**config.mk**
```make
export PLATFORM = asap7
export DESIGN_NAME = traffic_light_sequencer
export DESIGN_NICKNAME = d
export VERILOG_FILES = /design/src/rtl/traffic_pkg.sv /design/src/rtl/tick_prescaler.sv /design/src/rtl/traffic_light_sequencer.sv
export SDC_FILE = /design/constraint.sdc
export NUM_CORES = 1
export LEC_CHECK = 0
export ABC_AREA = 1
export BUFFER_PORTS_ARGS = -buffer_cell BUFx2_ASAP7_75t_R
export CORE_MARGIN = 1
export CORE_UTILIZATION = 45
export CORNER = BC
export DETAILED_ROUTE_END_ITERATION = 12
export PLACE_DENSITY_LB_ADDON = 0.2
export SLEW_MARGIN = 0
export SYNTH_ARGS = -nofsm -noshare
export SYNTH_HDL_FRONTEND = slang
export SYNTH_SLANG_ARGS = --single-unit
```
**constraint.sdc**
```tcl
# times in ps, capacitances in fF
create_clock -name clk -period 750 [get_ports clk]
set_input_delay 75 -clock clk [delete_from_list [all_inputs] [get_ports clk]]
set_output_delay 75 -clock clk [all_outputs]
set_load 2 [all_outputs]
```
**src/rtl/traffic_pkg.sv**
```systemverilog
// Shared definitions for the traffic light sequencer and the VGA renderer:
// phase encodings, lamp patterns and default phase durations.
package traffic_pkg;

  // Phase encoding as presented on the phase output.
  typedef enum logic [2:0] {
    NS_GREEN  = 3'd0,
    NS_YELLOW = 3'd1,
    ALL_RED_1 = 3'd2,
    EW_GREEN  = 3'd3,
    EW_YELLOW = 3'd4,
    ALL_RED_2 = 3'd5,
    PED_WALK  = 3'd6,
    FLASH     = 3'd7
  } state_t;

  // Lamp patterns, bit order {R,Y,G}.
  localparam logic [2:0] LAMP_RED = 3'b100;
  localparam logic [2:0] LAMP_YEL = 3'b010;
  localparam logic [2:0] LAMP_GRN = 3'b001;
  localparam logic [2:0] LAMP_OFF = 3'b000;

  // Default timing: 100 MHz clock, durations in one-second ticks (1..63).
  localparam int DEF_TICK_DIV = 100_000_000;
  localparam int DEF_GREEN_S  = 10;
  localparam int DEF_YELLOW_S = 3;
  localparam int DEF_ALLRED_S = 1;
  localparam int DEF_PED_S    = 8;

endpackage

```
**src/rtl/tick_prescaler.sv**
```systemverilog
// Free-running divider producing a one-cycle tick every TICK_DIV clocks.
// The sequencer clears it on every phase change so each phase starts on a
// fresh tick boundary.
module tick_prescaler
  import traffic_pkg::*;
#(
  parameter int TICK_DIV = DEF_TICK_DIV
) (
  input  logic clk,
  input  logic reset,
  input  logic clear,
  output logic tick
);

  localparam int              CNT_W = (TICK_DIV > 1) ? $clog2(TICK_DIV) : 1;
  localparam logic [CNT_W-1:0] LAST = CNT_W'(TICK_DIV - 1);

  logic [CNT_W-1:0] r_count;

  assign tick = (r_count == LAST);

  // Count 0..TICK_DIV-1, wrapping on the tick or restarting on clear.
  always_ff @(posedge clk or negedge reset) begin
    if (!reset) begin
      r_count <= '0;
    end else if (clear || tick) begin
      r_count <= '0;
    end else begin
      r_count <= r_count + CNT_W'(1);
    end
  end

endmodule

```
**src/rtl/traffic_light_sequencer.sv**
```systemverilog
// Two-way intersection controller with pedestrian phase and flashing-yellow
// mode. All outputs are registers loaded from the next-state values, so they
// change on the same edge as the phase and never follow inputs combinationally.
module traffic_light_sequencer
  import traffic_pkg::*;
#(
  parameter int TICK_DIV = DEF_TICK_DIV,
  parameter int GREEN_S  = DEF_GREEN_S,
  parameter int YELLOW_S = DEF_YELLOW_S,
  parameter int ALLRED_S = DEF_ALLRED_S,
  parameter int PED_S    = DEF_PED_S
) (
  input  logic       clk,
  input  logic       reset,
  input  logic       ped_req,
  input  logic       flash_en,
  output logic [2:0] ns_light,
  output logic [2:0] ew_light,
  output logic       ped_walk,
  output logic [2:0] phase,
  output logic [5:0] sec_left
);

  state_t     r_state, w_next_state;
  logic [5:0] r_sec_left, w_next_sec_left;
  logic [2:0] r_ns_light, w_next_ns_light;
  logic [2:0] r_ew_light, w_next_ew_light;
  logic       r_ped_walk, w_next_ped_walk;
  logic       r_ped_pending, w_next_ped_pending;
  logic       r_flash_off, w_next_flash_off;
  logic       w_tick;
  logic       w_change;
  logic       w_last_tick;

  // Length of a phase in ticks; FLASH has no countdown.
  function automatic logic [5:0] phase_len(input state_t s);
    case (s)
      NS_GREEN, EW_GREEN:   phase_len = 6'(GREEN_S);
      NS_YELLOW, EW_YELLOW: phase_len = 6'(YELLOW_S);
      PED_WALK:             phase_len = 6'(PED_S);
      FLASH:                phase_len = 6'd0;
      default:              phase_len = 6'(ALLRED_S);
    endcase
  endfunction

  tick_prescaler #(
    .TICK_DIV (TICK_DIV)
  ) u_prescaler (
    .clk   (clk),
    .reset (reset),
    .clear (w_change),
    .tick  (w_tick)
  );

  assign w_last_tick = w_tick && (r_sec_left == 6'd1);
  assign w_change    = (w_next_state != r_state);

  // Phase and registered outputs; reset parks the lights in a full all-red.
  always_ff @(posedge clk or negedge reset) begin
    if (!reset) begin
      r_state       <= ALL_RED_2;
      r_sec_left    <= 6'(ALLRED_S);
      r_ns_light    <= LAMP_RED;
      r_ew_light    <= LAMP_RED;
      r_ped_walk    <= 1'b0;
      r_ped_pending <= 1'b0;
      r_flash_off   <= 1'b0;
    end else begin
      // NOTE: non-blocking assignments so every register samples the
      // pre-edge values; blocking here would chain updates within one edge.
      r_state       <= w_next_state;
      r_sec_left    <= w_next_sec_left;
      r_ns_light    <= w_next_ns_light;
      r_ew_light    <= w_next_ew_light;
      r_ped_walk    <= w_next_ped_walk;
      r_ped_pending <= w_next_ped_pending;
      r_flash_off   <= w_next_flash_off;
    end
  end

  // Next phase: flash_en preempts everything, otherwise advance on the last tick.
  always_comb begin
    // NOTE: default assignment first so no path through the case leaves the
    // signal unassigned, which would otherwise infer a latch.
    w_next_state = r_state;
    if (flash_en) begin
      w_next_state = FLASH;
    end else begin
      case (r_state)
        NS_GREEN:  if (w_last_tick) w_next_state = NS_YELLOW;
        NS_YELLOW: if (w_last_tick) w_next_state = ALL_RED_1;
        ALL_RED_1: if (w_last_tick) w_next_state = EW_GREEN;
        EW_GREEN:  if (w_last_tick) w_next_state = EW_YELLOW;
        EW_YELLOW: if (w_last_tick) w_next_state = ALL_RED_2;
        ALL_RED_2: if (w_last_tick) w_next_state = r_ped_pending ? PED_WALK : NS_GREEN;
        PED_WALK:  if (w_last_tick) w_next_state = NS_GREEN;
        FLASH:     w_next_state = ALL_RED_2;
        default:   w_next_state = ALL_RED_2;
      endcase
    end
  end

  // Next values of the countdown, pending request, flash phase and lamps.
  always_comb begin
    w_next_ped_pending = r_ped_pending;
    w_next_sec_left    = r_sec_left;
    w_next_flash_off   = r_flash_off;
    w_next_ns_light    = LAMP_RED;
    w_next_ew_light    = LAMP_RED;
    w_next_ped_walk    = 1'b0;

    // Entry to the walk phase consumes the request, even if one arrives now.
    if (w_next_state == PED_WALK && r_state != PED_WALK) begin
      w_next_ped_pending = 1'b0;
    end else if (ped_req) begin
      w_next_ped_pending = 1'b1;
    end

    if (w_change) begin
      w_next_sec_left = phase_len(w_next_state);
    end else if (w_tick && r_state != FLASH) begin
      w_next_sec_left = r_sec_left - 6'd1;
    end

    // Flashing starts lit on entry and alternates on every tick.
    if (w_change) begin
      w_next_flash_off = 1'b0;
    end else if (w_tick && r_state == FLASH) begin
      w_next_flash_off = ~r_flash_off;
    end

    case (w_next_state)
      NS_GREEN:  w_next_ns_light = LAMP_GRN;
      NS_YELLOW: w_next_ns_light = LAMP_YEL;
      EW_GREEN:  w_next_ew_light = LAMP_GRN;
      EW_YELLOW: w_next_ew_light = LAMP_YEL;
      PED_WALK:  w_next_ped_walk = 1'b1;
      FLASH: begin
        w_next_ns_light = w_next_flash_off ? LAMP_OFF : LAMP_YEL;
        w_next_ew_light = w_next_flash_off ? LAMP_OFF : LAMP_YEL;
      end
      default: ;
    endcase
  end

  assign ns_light = r_ns_light;
  assign ew_light = r_ew_light;
  assign ped_walk = r_ped_walk;
  assign phase    = r_state;
  assign sec_left = r_sec_left;

endmodule

```
Yosys cells after proc, flatten, opt, wreduce, memory -nomap -nowiden
Cells that the tools add are included.
{"block": "totals", "reg_bits": 45, "elab_cells": 61}
{"block": "op_classes", "n_addsub": 2, "n_eq_ne": 17, "mux": 22, "bitwise": 1, "n_reduce_logical": 11}
{"cell": "$add 27x1->27 const B", "n": 1}
{"cell": "$eq 27x27->1 const B", "n": 1}
{"cell": "$mux 27", "n": 1}
{"cell": "$mux 3", "n": 9}
{"cell": "$pmux 3 s8", "n": 1}
{"cell": "$eq 3x3->1 const B", "n": 7}
{"cell": "$pmux 3 s3", "n": 2}
{"cell": "$pmux 4 s4", "n": 1}
{"cell": "$mux 6", "n": 2}
{"cell": "$eq 3x2->1 const B", "n": 3}
{"cell": "$eq 3x1->1 const B", "n": 2}
{"cell": "$eq 6x1->1 const B", "n": 1}
{"cell": "$logic_not 3->1", "n": 2}
{"cell": "$ne 3x3->1 const B", "n": 2}
{"cell": "$sub 6x1->6 const B", "n": 1}
{"cell": "$mux 1", "n": 5}
{"cell": "$logic_and 1x1->1", "n": 4}
{"cell": "$reduce_bool 2->1", "n": 2}
{"cell": "$reduce_or 2->1", "n": 2}
{"cell": "$ne 3x3->1", "n": 1}
{"cell": "$mux 2", "n": 1}
{"cell": "$logic_or 1x1->1", "n": 1}
{"cell": "$not 1->1", "n": 1}

Depth between registers and ports, before layout
Gate-level depths: netlist of run 1.
{"block": "logic_depth", "ltp_word": 9, "ltp_mapped": 14, "ltp_nobuf": 14}

Cells and area by module
A second synthesis of run 1 with hierarchy kept.
{"block": "unflattened", "hier_cells": 374, "hier_area_um2": 49.208}
{"module": "tick_prescaler", "instances": 1, "cells_each": 205, "area_each_um2": 27.483, "seq_area_each_um2": 10.235}
{"module": "traffic_light_sequencer", "instances": 1, "cells_each": 169, "area_each_um2": 21.724, "seq_area_each_um2": 6.823}

Least setup slack after synthesis of run 1
OpenSTA, ideal clock, no wires.
{"block": "synth_timing", "path_type": "register to register", "startpoint": "register u_prescaler.r_count[0]", "endpoint": "register u_prescaler.r_count[2]", "setup_time_ps": 15.1, "t_arrival_ps": 265.1, "path_slack_ps": 469.8, "path_stages_with_launch": 14, "path_buffers": 1, "synth_period_minus_slack_ps": 280.2, "cell_sequence": "DFFASRHQNx1 NOR2x2 NAND2x2 NOR2x2 NAND2x1 NOR3x2 OAI21x1 NOR2x2 AOI21x1 NOR2x2 NOR2x2 NAND2x2 BUFx12f AOI21x1"}
{"block": "synth_between", "elab_chain_cells": 8, "elab_cells_between_ends": 15, "classes_between": "1 x add/sub; 2 x eq/ne; 10 x mux; 2 x reduce/logical"}
{"item": "start, declared", "line_no": "tick_prescaler.sv:18", "text": "logic [CNT_W-1:0] r_count;"}
{"item": "start signal, assigned", "line_no": "tick_prescaler.sv:29", "text": "r_count <= r_count + CNT_W'(1);"}
{"item": "$eq 27x27->1", "line_no": "tick_prescaler.sv:20", "text": "assign tick = (r_count == LAST);"}
{"item": "$logic_and 1x1->1", "line_no": "traffic_light_sequencer.sv:55", "text": "assign w_last_tick = w_tick && (r_sec_left == 6'd1);"}
{"item": "$mux 3, or another cell as far along", "line_no": "traffic_light_sequencer.sv:96", "text": "PED_WALK: if (w_last_tick) w_next_state = NS_GREEN;"}
{"item": "$pmux 3 s8", "line_no": "traffic_light_sequencer.sv:89", "text": "case (r_state)"}
{"item": "$mux 3", "line_no": "traffic_light_sequencer.sv:86", "text": "if (flash_en) begin"}
{"item": "$ne 3x3->1", "line_no": "traffic_light_sequencer.sv:56", "text": "assign w_change = (w_next_state != r_state);"}
{"item": "$logic_or 1x1->1", "line_no": "tick_prescaler.sv:26", "text": "end else if (clear || tick) begin"}
{"item": "$mux 27 (*)", "line_no": "tick_prescaler.sv:26"}
Mark *: on every way between the ends. The rest lies on a longest branch, timed or not.
A chain may end at the register's enable or synchronous reset.

Final worst setup path of run 1
{"block": "layout_timing", "startpoint": "register u_prescaler.r_count[0]", "endpoint": "register u_prescaler.r_count[1]"}
The elaborated chain is that of the path after synthesis.

==> results of run 1 <==
## layout make-up
type / count / area share [%]
Tap cell: 74 / 4.178
Timing Repair Buffer: 19 / 2.682
Sequential cell: 45 / 33.03
Multi-Input combinational cell: 229 / 49.44
Tie cell: 45 / 3.811
Clock inverter: 1 / 0.1976
Inverter: 60 / 5.167
Clock buffer: 7 / 1.496
## Yosys cell counts
cell type and n:
XOR2x2 11, NAND2x2 6, OA21x2 3, AND2x4 1, BUFx12f 1, OR2x2 2
NOR3x2 2, NAND3x1 9, NOR2x1 37, AOI211x1 2, NOR2x2 17, AOI21x1 14
INVx1 57, BUFx4f 1, INVx2 3, AO21x1 7, NAND2x1 49, NOR3x1 9
BUFx3 2, AOI22x1 1, TIEHIx1 1, AND2x2 15, AND4x1 14, DFFASRHQNx1 45
OA31x2 1, BUFx2 4, XNOR2x2 2, AND3x1 13, OAI21x1 14
## registers in the layout, summed over array words and instances, names as in the netlist
name                 flops
ew_light                 3
ns_light                 3
ped_walk                 1
phase                    3
r_flash_off              1
r_ped_pending            1
sec_left                 6
u_prescaler.r_count     27
## how the worst max path moves through the flow
stage | startpoint | endpoint | slack (ps) | cells after the start
CTS | u_prescaler.r_count[0] | u_prescaler.r_count[1] | 395 | 13
floorplan | u_prescaler.r_count[0] | u_prescaler.r_count[2] | 470 | 13
detailed placement | u_prescaler.r_count[0] | u_prescaler.r_count[1] | 397 | 13
global placement | u_prescaler.r_count[0] | u_prescaler.r_count[26] | 405 | 13
global route | u_prescaler.r_count[0] | u_prescaler.r_count[1] | 378 | 13
finish | u_prescaler.r_count[0] | u_prescaler.r_count[1] | 393 | 13
## per-layer routing
layer	part of all wire, %	up-vias
M1	-	1143
M7	0	-
M6	0	0
M5	2.5	0
M3	48	104
M2	43	1537
M4	6.1	19
## critical path, cell delays in order, from the launching register on
cell and delay (ps):
DFFASRHQNx1 59, NOR2x2 19, NAND2x2 21, INVx1 10
NAND2x1 19, NOR2x2 15, NAND2x2 26, OAI21x1 13
AOI21x1 11, NOR3x1 15, NOR2x2 13, NOR2x2 36
NAND2x2 65, NOR3x1 20
## metrics by stage
stage / util [%] / cells / hold slack, ps / total power [mW]
after CTS: 51.19 / 480 / 39.55 / 0.1408
after global routing: 51.19 / 480 / 39.36 / 0.1443
final: 51.19 / 480 / 41.68 / 0.1389
after floorplan: - / 387 / 39.15 / 0.08109
after detailed placement: 50.33 / 472 / 41.09 / 0.08450
after global placement: 50.33 / 472 / 40.31 / 0.08426
## logic make-up (layout without fill, tap and decap cells)
group / after synthesis / after routing
AO/OA/AOI/OAI: 42 / 42
XOR/XNOR: 13 / 13
buffers and inverters: 68 / 87
flip-flops: 45 / 45
other: 1 / 45
AND/OR/NAND/NOR: 174 / 174
## where the power goes
group	internal, mW	leakage (nW)	switching [mW]
combinational	0.00689	19.3	0.0162
sequential	0.0570	4.73	0.00237
clock	0.0254	0.680	0.0311
==> impl_metrics.env, run 1 <==
export IMPL_ctsHoldBuffers=0
export IMPL_clk_path_buf_depth=2
export IMPL_slew_limit_headroom_pct=52.58
export IMPL_synthTopCellsByArea="DFFASRHQNx1 (37%), NAND2x1 (9.3%), NOR2x1 (7.0%), INVx1 (5.4%), NOR2x2 (5.4%)"
export IMPL_end_kind="register"
export IMPL_setup_violations=0
export IMPL_rsz0062_at_grt="no"
export IMPL_diodes=0
export IMPL_post_dp_cell_area_um2=50.77
export IMPL_fill_cells=587
export IMPL_ys_ff_latch=45
export IMPL_synth_simple_gate_area_share_pct=40.19
export IMPL_grt_pass1_vias=2647
export IMPL_critPathKind="register to register"
export IMPL_synth_area_um2=46.15
export IMPL_fmax_mhz=2801
export IMPL_clk_pin_slew_ps=31
export IMPL_p_leak_nw=24.68
export IMPL_setup_slack_ps=392.9
export IMPL_worst_hold_path_num_cells=1
export IMPL_grt_pass1_wl_um=1275
export IMPL_cts_tree="built"
export IMPL_reg2regPathDepth=13
export IMPL_grt_start_max_net_pins=46
export IMPL_crit_fanout=25
export IMPL_drive_gt1_share_pct=22.17
export IMPL_layout_common_cells="INVx1 (57), NAND2x1 (49), DFFASRHQNx1 (45), TIEHIx1 (45), NOR2x1 (37)"
export IMPL_cts_sinks=45
export IMPL_cts_buffers_inserted=5
export IMPL_gp_congestion=0.5489
export IMPL_fin_nets=409
export IMPL_seq_area_um2=17.06
export IMPL_yosys_warnings=1
export IMPL_pre_cts_slack_ps=397.1
export IMPL_syn_avg_cell_area_um2=0.1345
export IMPL_dieArea_um2=147.0
export IMPL_yosys_area_top_type="DFFASRHQNx1"
export IMPL_r2r_slack_ps=393
export IMPL_wire_per_inst_um=1.560
export IMPL_hold_viol_final=0
export IMPL_status="complete, no violations"
export IMPL_hold_end="r_ped_pending"
export IMPL_required_ps=788
export IMPL_final_common_cell="INVx1"
export IMPL_num_rows=37
export IMPL_initial_core_util_pct=45.74
export IMPL_min_path_type="register to register"
export IMPL_synth_cell_types=29
export IMPL_yosysSeqAreaShare_pct=36.97
export IMPL_dp_hpwl_um=588.8
export IMPL_synth_compound_area_share_pct=10.62
export IMPL_maxSlewViolCount=0
export IMPL_antenna_left=0
export IMPL_busiest_layer="M2"
export IMPL_period_needed_ps=357.1
export IMPL_drt_pass1_iter_count=4
export IMPL_root_buffer="BUFx2"
export IMPL_max_cap_viol_count=0
export IMPL_drt_iter0_markers=35
export IMPL_grt_util_m2_pct=16.27
export IMPL_setup_worst_path_start_class="register"
export IMPL_regToRegStartpoint="u_prescaler.r_count[0]"
export IMPL_drc=0
export IMPL_clkLatencyLatePin_ps=43
export IMPL_vdd_ir_drop_max_mv=1.028
export IMPL_synth_top_area_share_pct=36.97
export IMPL_synth_comb_area_leader="simple AND/OR/NAND/NOR gates"
export IMPL_vias_per_cell=5.840
export IMPL_grt_overflow=0
export IMPL_syn_inst=343
export IMPL_post_cts_setup_buffers=0
export IMPL_synth_xor_area_share_pct=4.518
export IMPL_yosys_area_share_adder_pct=0
export IMPL_grt_util_all_layers_pct=6.638
export IMPL_drt_total_wl_um=749
export IMPL_syn_to_final_growth_pct=11.91
export IMPL_io_buffers=19
export IMPL_use_m4_pct=1.505
export IMPL_period_share_pct=47.61
export IMPL_stdcell_area_um2=51.64
export IMPL_core_region_area_um2=100.9
export IMPL_boundaryPins=20
export IMPL_wl_m3_um=360
export IMPL_arrival_ps=395
export IMPL_vias=2803
export IMPL_tns_ps=0
export IMPL_post_cts_resized=0
export IMPL_multi_input_area_um2=25.53
export IMPL_min_from="r_ped_pending"
export IMPL_die_h_um=12.13
export IMPL_powerDensity_nw_per_um2=2690
export IMPL_r2r_end="u_prescaler.r_count[1]"
export IMPL_htreeDepth=2
export IMPL_skew_ps=5.954
export IMPL_worst_pin_slew_ps=151.7
export IMPL_wl_m2_um=322
export IMPL_die_w_um=12.13
export IMPL_wl_m4_um=46
export IMPL_use_m3_pct=12.76
(Power assumes the default switching activity.)
==> run 2, diff against run 1 <==
==> constraint.sdc (replaced) <==
# times in ps, capacitances in fF
create_clock -name clk -period 335 [get_ports clk]
set_input_delay 33.5 -clock clk [delete_from_list [all_inputs] [get_ports clk]]
set_output_delay 33.5 -clock clk [all_outputs]
set_load 2 [all_outputs]
==> impl_metrics.env, run 2 (synthesis results as in run 1) <==
export IMPL_slew_limit_headroom_pct=52.79
export IMPL_setup_violations=0
export IMPL_grt_pass1_vias=2721
export IMPL_die_w_um=12.13
export IMPL_setup_worst_path_start_class="register"
export IMPL_arrival_ps=345
export IMPL_period_share_pct=94.66
export IMPL_status="complete, no violations"
export IMPL_antenna_left=0
export IMPL_grt_util_m2_pct=16.65
export IMPL_htreeDepth=2
export IMPL_drt_iter0_markers=47
export IMPL_drive_gt1_share_pct=23.49
export IMPL_tns_ps=0
export IMPL_worst_pin_slew_ps=151.1
export IMPL_wl_m3_um=345
export IMPL_post_dp_cell_area_um2=51.35
export IMPL_hold_viol_final=0
export IMPL_io_buffers=19
export IMPL_gp_congestion=0.5590
export IMPL_required_ps=363
export IMPL_crit_fanout=17
export IMPL_placed_cells=478
export IMPL_worst_hold_slack_ps=6.786
export IMPL_die_h_um=12.13
export IMPL_period_needed_ps=317.1
export IMPL_grt_util_all_layers_pct=6.553
export IMPL_core_region_area_um2=100.9
export IMPL_use_m3_pct=12.06
export IMPL_syn_to_final_growth_pct=12.92
export IMPL_fin_nets=416
export IMPL_post_cts_setup_buffers=0
export IMPL_busiest_layer="M2"
export IMPL_critPathKind="register to register"
export IMPL_num_rows=37
export IMPL_max_cap_viol_count=0
export IMPL_clkLatencyLatePin_ps=42
export IMPL_min_path_type="primary input to register"
export IMPL_initial_core_util_pct=45.74
export IMPL_fill_cells=570
export IMPL_drt_pass1_iter_count=3
export IMPL_diodes=0
export IMPL_layout_common_cells="INVx1 (57), NAND2x1 (49), DFFASRHQNx1 (45), TIEHIx1 (45), NOR2x1 (37)"
export IMPL_wl_m4_um=40
export IMPL_wire_per_inst_um=1.517
export IMPL_root_buffer="BUFx2"
export IMPL_cts_buffers_inserted=5
export IMPL_fmax_mhz=3154
export IMPL_final_common_cell="INVx1"
export IMPL_regMostFlops="u_prescaler.r_count"
export IMPL_grt_start_max_net_pins=46
export IMPL_stdcell_area_um2=52.11
export IMPL_wl_m2_um=334
export IMPL_skew_ps=4.299
export IMPL_grt_pass1_wl_um=1271
export IMPL_vdd_ir_drop_max_mv=2.260
export IMPL_vias=2875
export IMPL_clk_path_buf_depth=2
export IMPL_drc=0
export IMPL_cts_tree="built"
export IMPL_end_kind="register"
export IMPL_drt_total_wl_um=739
export IMPL_boundaryPins=20
export IMPL_maxSlewViolCount=0
export IMPL_p_total_uw=293.6
export IMPL_use_m4_pct=1.693
export IMPL_dp_hpwl_um=580.6
export IMPL_finalNonFillerCells=487
export IMPL_p_leak_nw=25.12
export IMPL_vias_per_cell=5.903
export IMPL_largest_register_ffs=27
export IMPL_clk_pin_slew_ps=31
export IMPL_rsz0062_at_grt="no"
export IMPL_powerDensity_nw_per_um2=5634
export IMPL_dieArea_um2=147.0
export IMPL_cts_sinks=45
export IMPL_grt_overflow=0
## run 2: final cells by class
| class | instances | area [um2] | area share (%) |
|---|---|---|---|
| Timing Repair Buffer | 26 | 2.041 | 3.917 |
| Sequential cell | 45 | 17.06 | 32.74 |
| Multi-Input combinational cell | 229 | 25.53 | 48.99 |
| Clock buffer | 7 | 0.6124 | 1.175 |
| Tap cell | 74 | 2.158 | 4.141 |
| Inverter | 60 | 2.668 | 5.120 |
| Tie cell | 45 | 1.968 | 3.777 |
| Clock inverter | 1 | 0.07290 | 0.1399 |
## run 2: stage by stage
stage,util [%],setup slack [ps]
after detailed placement,50.90,25.94
final,51.65,17.90
after floorplan,-,54.82
after global routing,51.65,5.473
after CTS,51.65,20.09
after global placement,50.90,29.76
## run 2: final timing paths
path / cells after the start / slack (ps) / start / end
max: 12 / 18 / u_prescaler.r_count[0] / u_prescaler.r_count[18]
min in group asynchronous: 1 / 16 / reset / ew_light[0]
max reg2reg: 12 / 18 / u_prescaler.r_count[0] / u_prescaler.r_count[18]
min: 2 / 7 / flash_en / ns_light[2]
max in group asynchronous: 1 / 260 / reset / ns_light[2]
min reg2reg: 1 / 41 / r_ped_pending / r_ped_pending
## run 2: repair_timing
action,in CTS,in global routing
endpoints found under the setup margin,0,0
gates resized for setup,0,0
endpoints found under the hold margin,1,0
hold buffers,1,0
## run 2: layer usage
| metal | part of all wire, % | vias to the layer above |
|---|---|---|
| M1 | - | 1157 |
| M7 | 0 | - |
| M6 | 0 | 0 |
| M5 | 2.4 | 0 |
| M3 | 47 | 90 |
| M4 | 5.4 | 21 |
| M2 | 45 | 1607 |
## run 2: critical path, stage by stage (launching register included)
cell	delay, ps
DFFASRHQNx1	58
NOR2x2	19
NAND2x2	21
NOR2x2	19
NAND2x1	18
NOR3x2	19
OAI21x1	16
NOR2x2	16
AOI21x1	15
NOR2x2	15
NOR2x2	22
BUFx3	31
AND4x1	27
## run 2: power by group
group	switching (mW)	leakage, nW	internal, mW	total [mW]
sequential	0.00518	4.73	0.128	0.133
combinational	0.0369	19.9	0.0178	0.0548
clock	0.0667	0.462	0.0393	0.106
==> run 3, diff against run 2 <==
--- a/config.mk
+++ b/config.mk
@@ -11,7 +11,9 @@
 export CORE_UTILIZATION = 45
 export CORNER = BC
 export DETAILED_ROUTE_END_ITERATION = 12
+export MAX_ROUTING_LAYER = M5
 export PLACE_DENSITY_LB_ADDON = 0.2
+export SETUP_SLACK_MARGIN = 30.0
 export SLEW_MARGIN = 0
 export SYNTH_ARGS = -nofsm -noshare
 export SYNTH_HDL_FRONTEND = slang
==> impl_metrics.env, run 3 (synthesis results as in run 1) <==
export IMPL_status="complete, no violations"
export IMPL_root_buffer="BUFx2"
export IMPL_num_rows=37
export IMPL_cts_tree="built"
export IMPL_dieArea_um2=147.0
export IMPL_clkLatencyLatePin_ps=42
export IMPL_htreeDepth=2
export IMPL_p_leak_nw=25.77
export IMPL_cts_buffers_inserted=5
export IMPL_grt_pass1_wl_um=1271
export IMPL_reg2regPathDepth=12
export IMPL_min_path_type="primary input to register"
export IMPL_end_kind="register"
export IMPL_setup_violations=0
export IMPL_dp_hpwl_um=586.5
export IMPL_rsz0062_at_grt="no"
export IMPL_required_ps=363
export IMPL_layout_common_cells="INVx1 (57), NAND2x1 (49), DFFASRHQNx1 (45), TIEHIx1 (45), NOR2x1 (37)"
export IMPL_largest_register_ffs=27
export IMPL_hold_viol_final=0
export IMPL_worst_hold_path_num_cells=2
export IMPL_grt_overflow=0
export IMPL_final_common_cell="INVx1"
export IMPL_fin_nets=424
export IMPL_wire_per_inst_um=1.515
export IMPL_grt_start_max_net_pins=46
export IMPL_period_share_pct=87.43
export IMPL_stdcell_area_um2=52.87
export IMPL_clk_pin_slew_ps=31
export IMPL_arrival_ps=321
export IMPL_skew_ps=4.876
export IMPL_period_needed_ps=292.9
export IMPL_die_w_um=12.13
export IMPL_maxSlewViolCount=0
export IMPL_worst_hold_slack_ps=5.817
export IMPL_setup_worst_path_start_class="register"
export IMPL_grt_pass1_vias=2739
export IMPL_boundaryPins=20
export IMPL_vias=2905
export IMPL_slew_limit_headroom_pct=53.51
export IMPL_clk_path_buf_depth=2
export IMPL_tns_ps=0
export IMPL_drt_iter0_markers=17
export IMPL_core_region_area_um2=100.9
export IMPL_cts_sinks=45
export IMPL_drive_gt1_share_pct=24.94
export IMPL_syn_to_final_growth_pct=14.56
export IMPL_regMostFlops="u_prescaler.r_count"
export IMPL_fmax_mhz=3414
export IMPL_max_cap_viol_count=0
export IMPL_drt_pass1_iter_count=4
export IMPL_io_buffers=19
export IMPL_drt_total_wl_um=750
export IMPL_diodes=0
export IMPL_antenna_left=0
export IMPL_vdd_ir_drop_max_mv=2.892
export IMPL_gp_congestion=0.5828
export IMPL_grt_util_all_layers_pct=8.564
export IMPL_die_h_um=12.13
export IMPL_critPathKind="register to register"
export IMPL_worst_pin_slew_ps=148.8
export IMPL_crit_fanout=17
export IMPL_post_dp_cell_area_um2=51.35
export IMPL_initial_core_util_pct=45.74
export IMPL_drc=0
export IMPL_vias_per_cell=5.869
export IMPL_powerDensity_nw_per_um2=5635
[run 3: cell count changes in the layout (fill, tap and decap cells not counted)]
| cell | change |
|---|---|
| BUFx6f | +1 |
| BUFx3 | +7 |
[run 3: cell type report]
cell class	count	area (um2)
Inverter	60	2.668
Fill cell	585	48.01
Sequential cell	45	17.06
Timing Repair Buffer	34	2.799
Tie cell	45	1.968
Clock inverter	1	0.07290
Tap cell	74	2.158
Multi-Input combinational cell	229	25.53
Clock buffer	7	0.6124
[run 3: repair_timing]
action | CTS | global route
hold buffers | 1 | 0
endpoints found under the hold margin | 1 | 0
setup endpoints to repair | 26 | 28
setup buffers | 2 | 6
gates resized for setup | 1 | 1
pin swaps | 1 | 1
[run 3: through the flow]
step | util, % | total power, mW | worst slack [ps] | cells
detailed placement | 50.90 | 0.1917 | 24.39 | 478
global route | 52.41 | 0.3110 | 29.81 | 495
finish | 52.41 | 0.2979 | 42.10 | 495
floorplan | - | 0.1815 | 54.82 | 387
CTS | 51.86 | 0.2976 | 30.08 | 489
global placement | 50.90 | 0.1914 | 29.37 | 478
[run 3: final timing paths]
| check | to | from | slack [ps] |
|---|---|---|---|
| max in group asynchronous | ns_light[2] | reset | 262 |
| worst max register to register | u_prescaler.r_count[18] | u_prescaler.r_count[1] | 42 |
| worst min register to register | r_ped_pending | r_ped_pending | 41 |
| min in group asynchronous | ns_light[0] | reset | 17 |
| worst max-delay path | u_prescaler.r_count[18] | u_prescaler.r_count[1] | 42 |
| worst min-delay path | ns_light[2] | flash_en | 6 |
[run 3: report_power, final]
| part | switching, mW | leakage, nW | internal (mW) | total, mW |
|---|---|---|---|---|
| clock | 0.0662 | 0.462 | 0.0393 | 0.105 |
| combinational | 0.0382 | 20.6 | 0.0218 | 0.0601 |
| sequential | 0.00476 | 4.73 | 0.128 | 0.132 |
| total | 0.109 | 25.8 | 0.189 | 0.298 |
[run 3: worst max-delay path: stages (launching register included)]
cell and delay [ps]:
DFFASRHQNx1 52, NOR2x2 18, NAND2x2 20, NOR2x2 19, NAND2x1 18, NOR3x2 19
OAI21x1 16, NOR2x2 16, AOI21x1 15, NOR2x2 15, NOR2x2 18, BUFx6f 22
AND4x1 23
[run 3: routing by layer]
metal | global-route usage, % | up-vias | wire length [um] | share of wire (%)
M1 | - | 1173 | - | -
M2 | 16.17 | 1608 | 322 | 43
M3 | 12.68 | 104 | 365 | 49
M4 | 1.478 | 20 | 43 | 5.7
M5 | 1.890 | 0 | 19 | 2.5
M6 | - | 0 | 0 | 0
M7 | - | - | 0 | 0
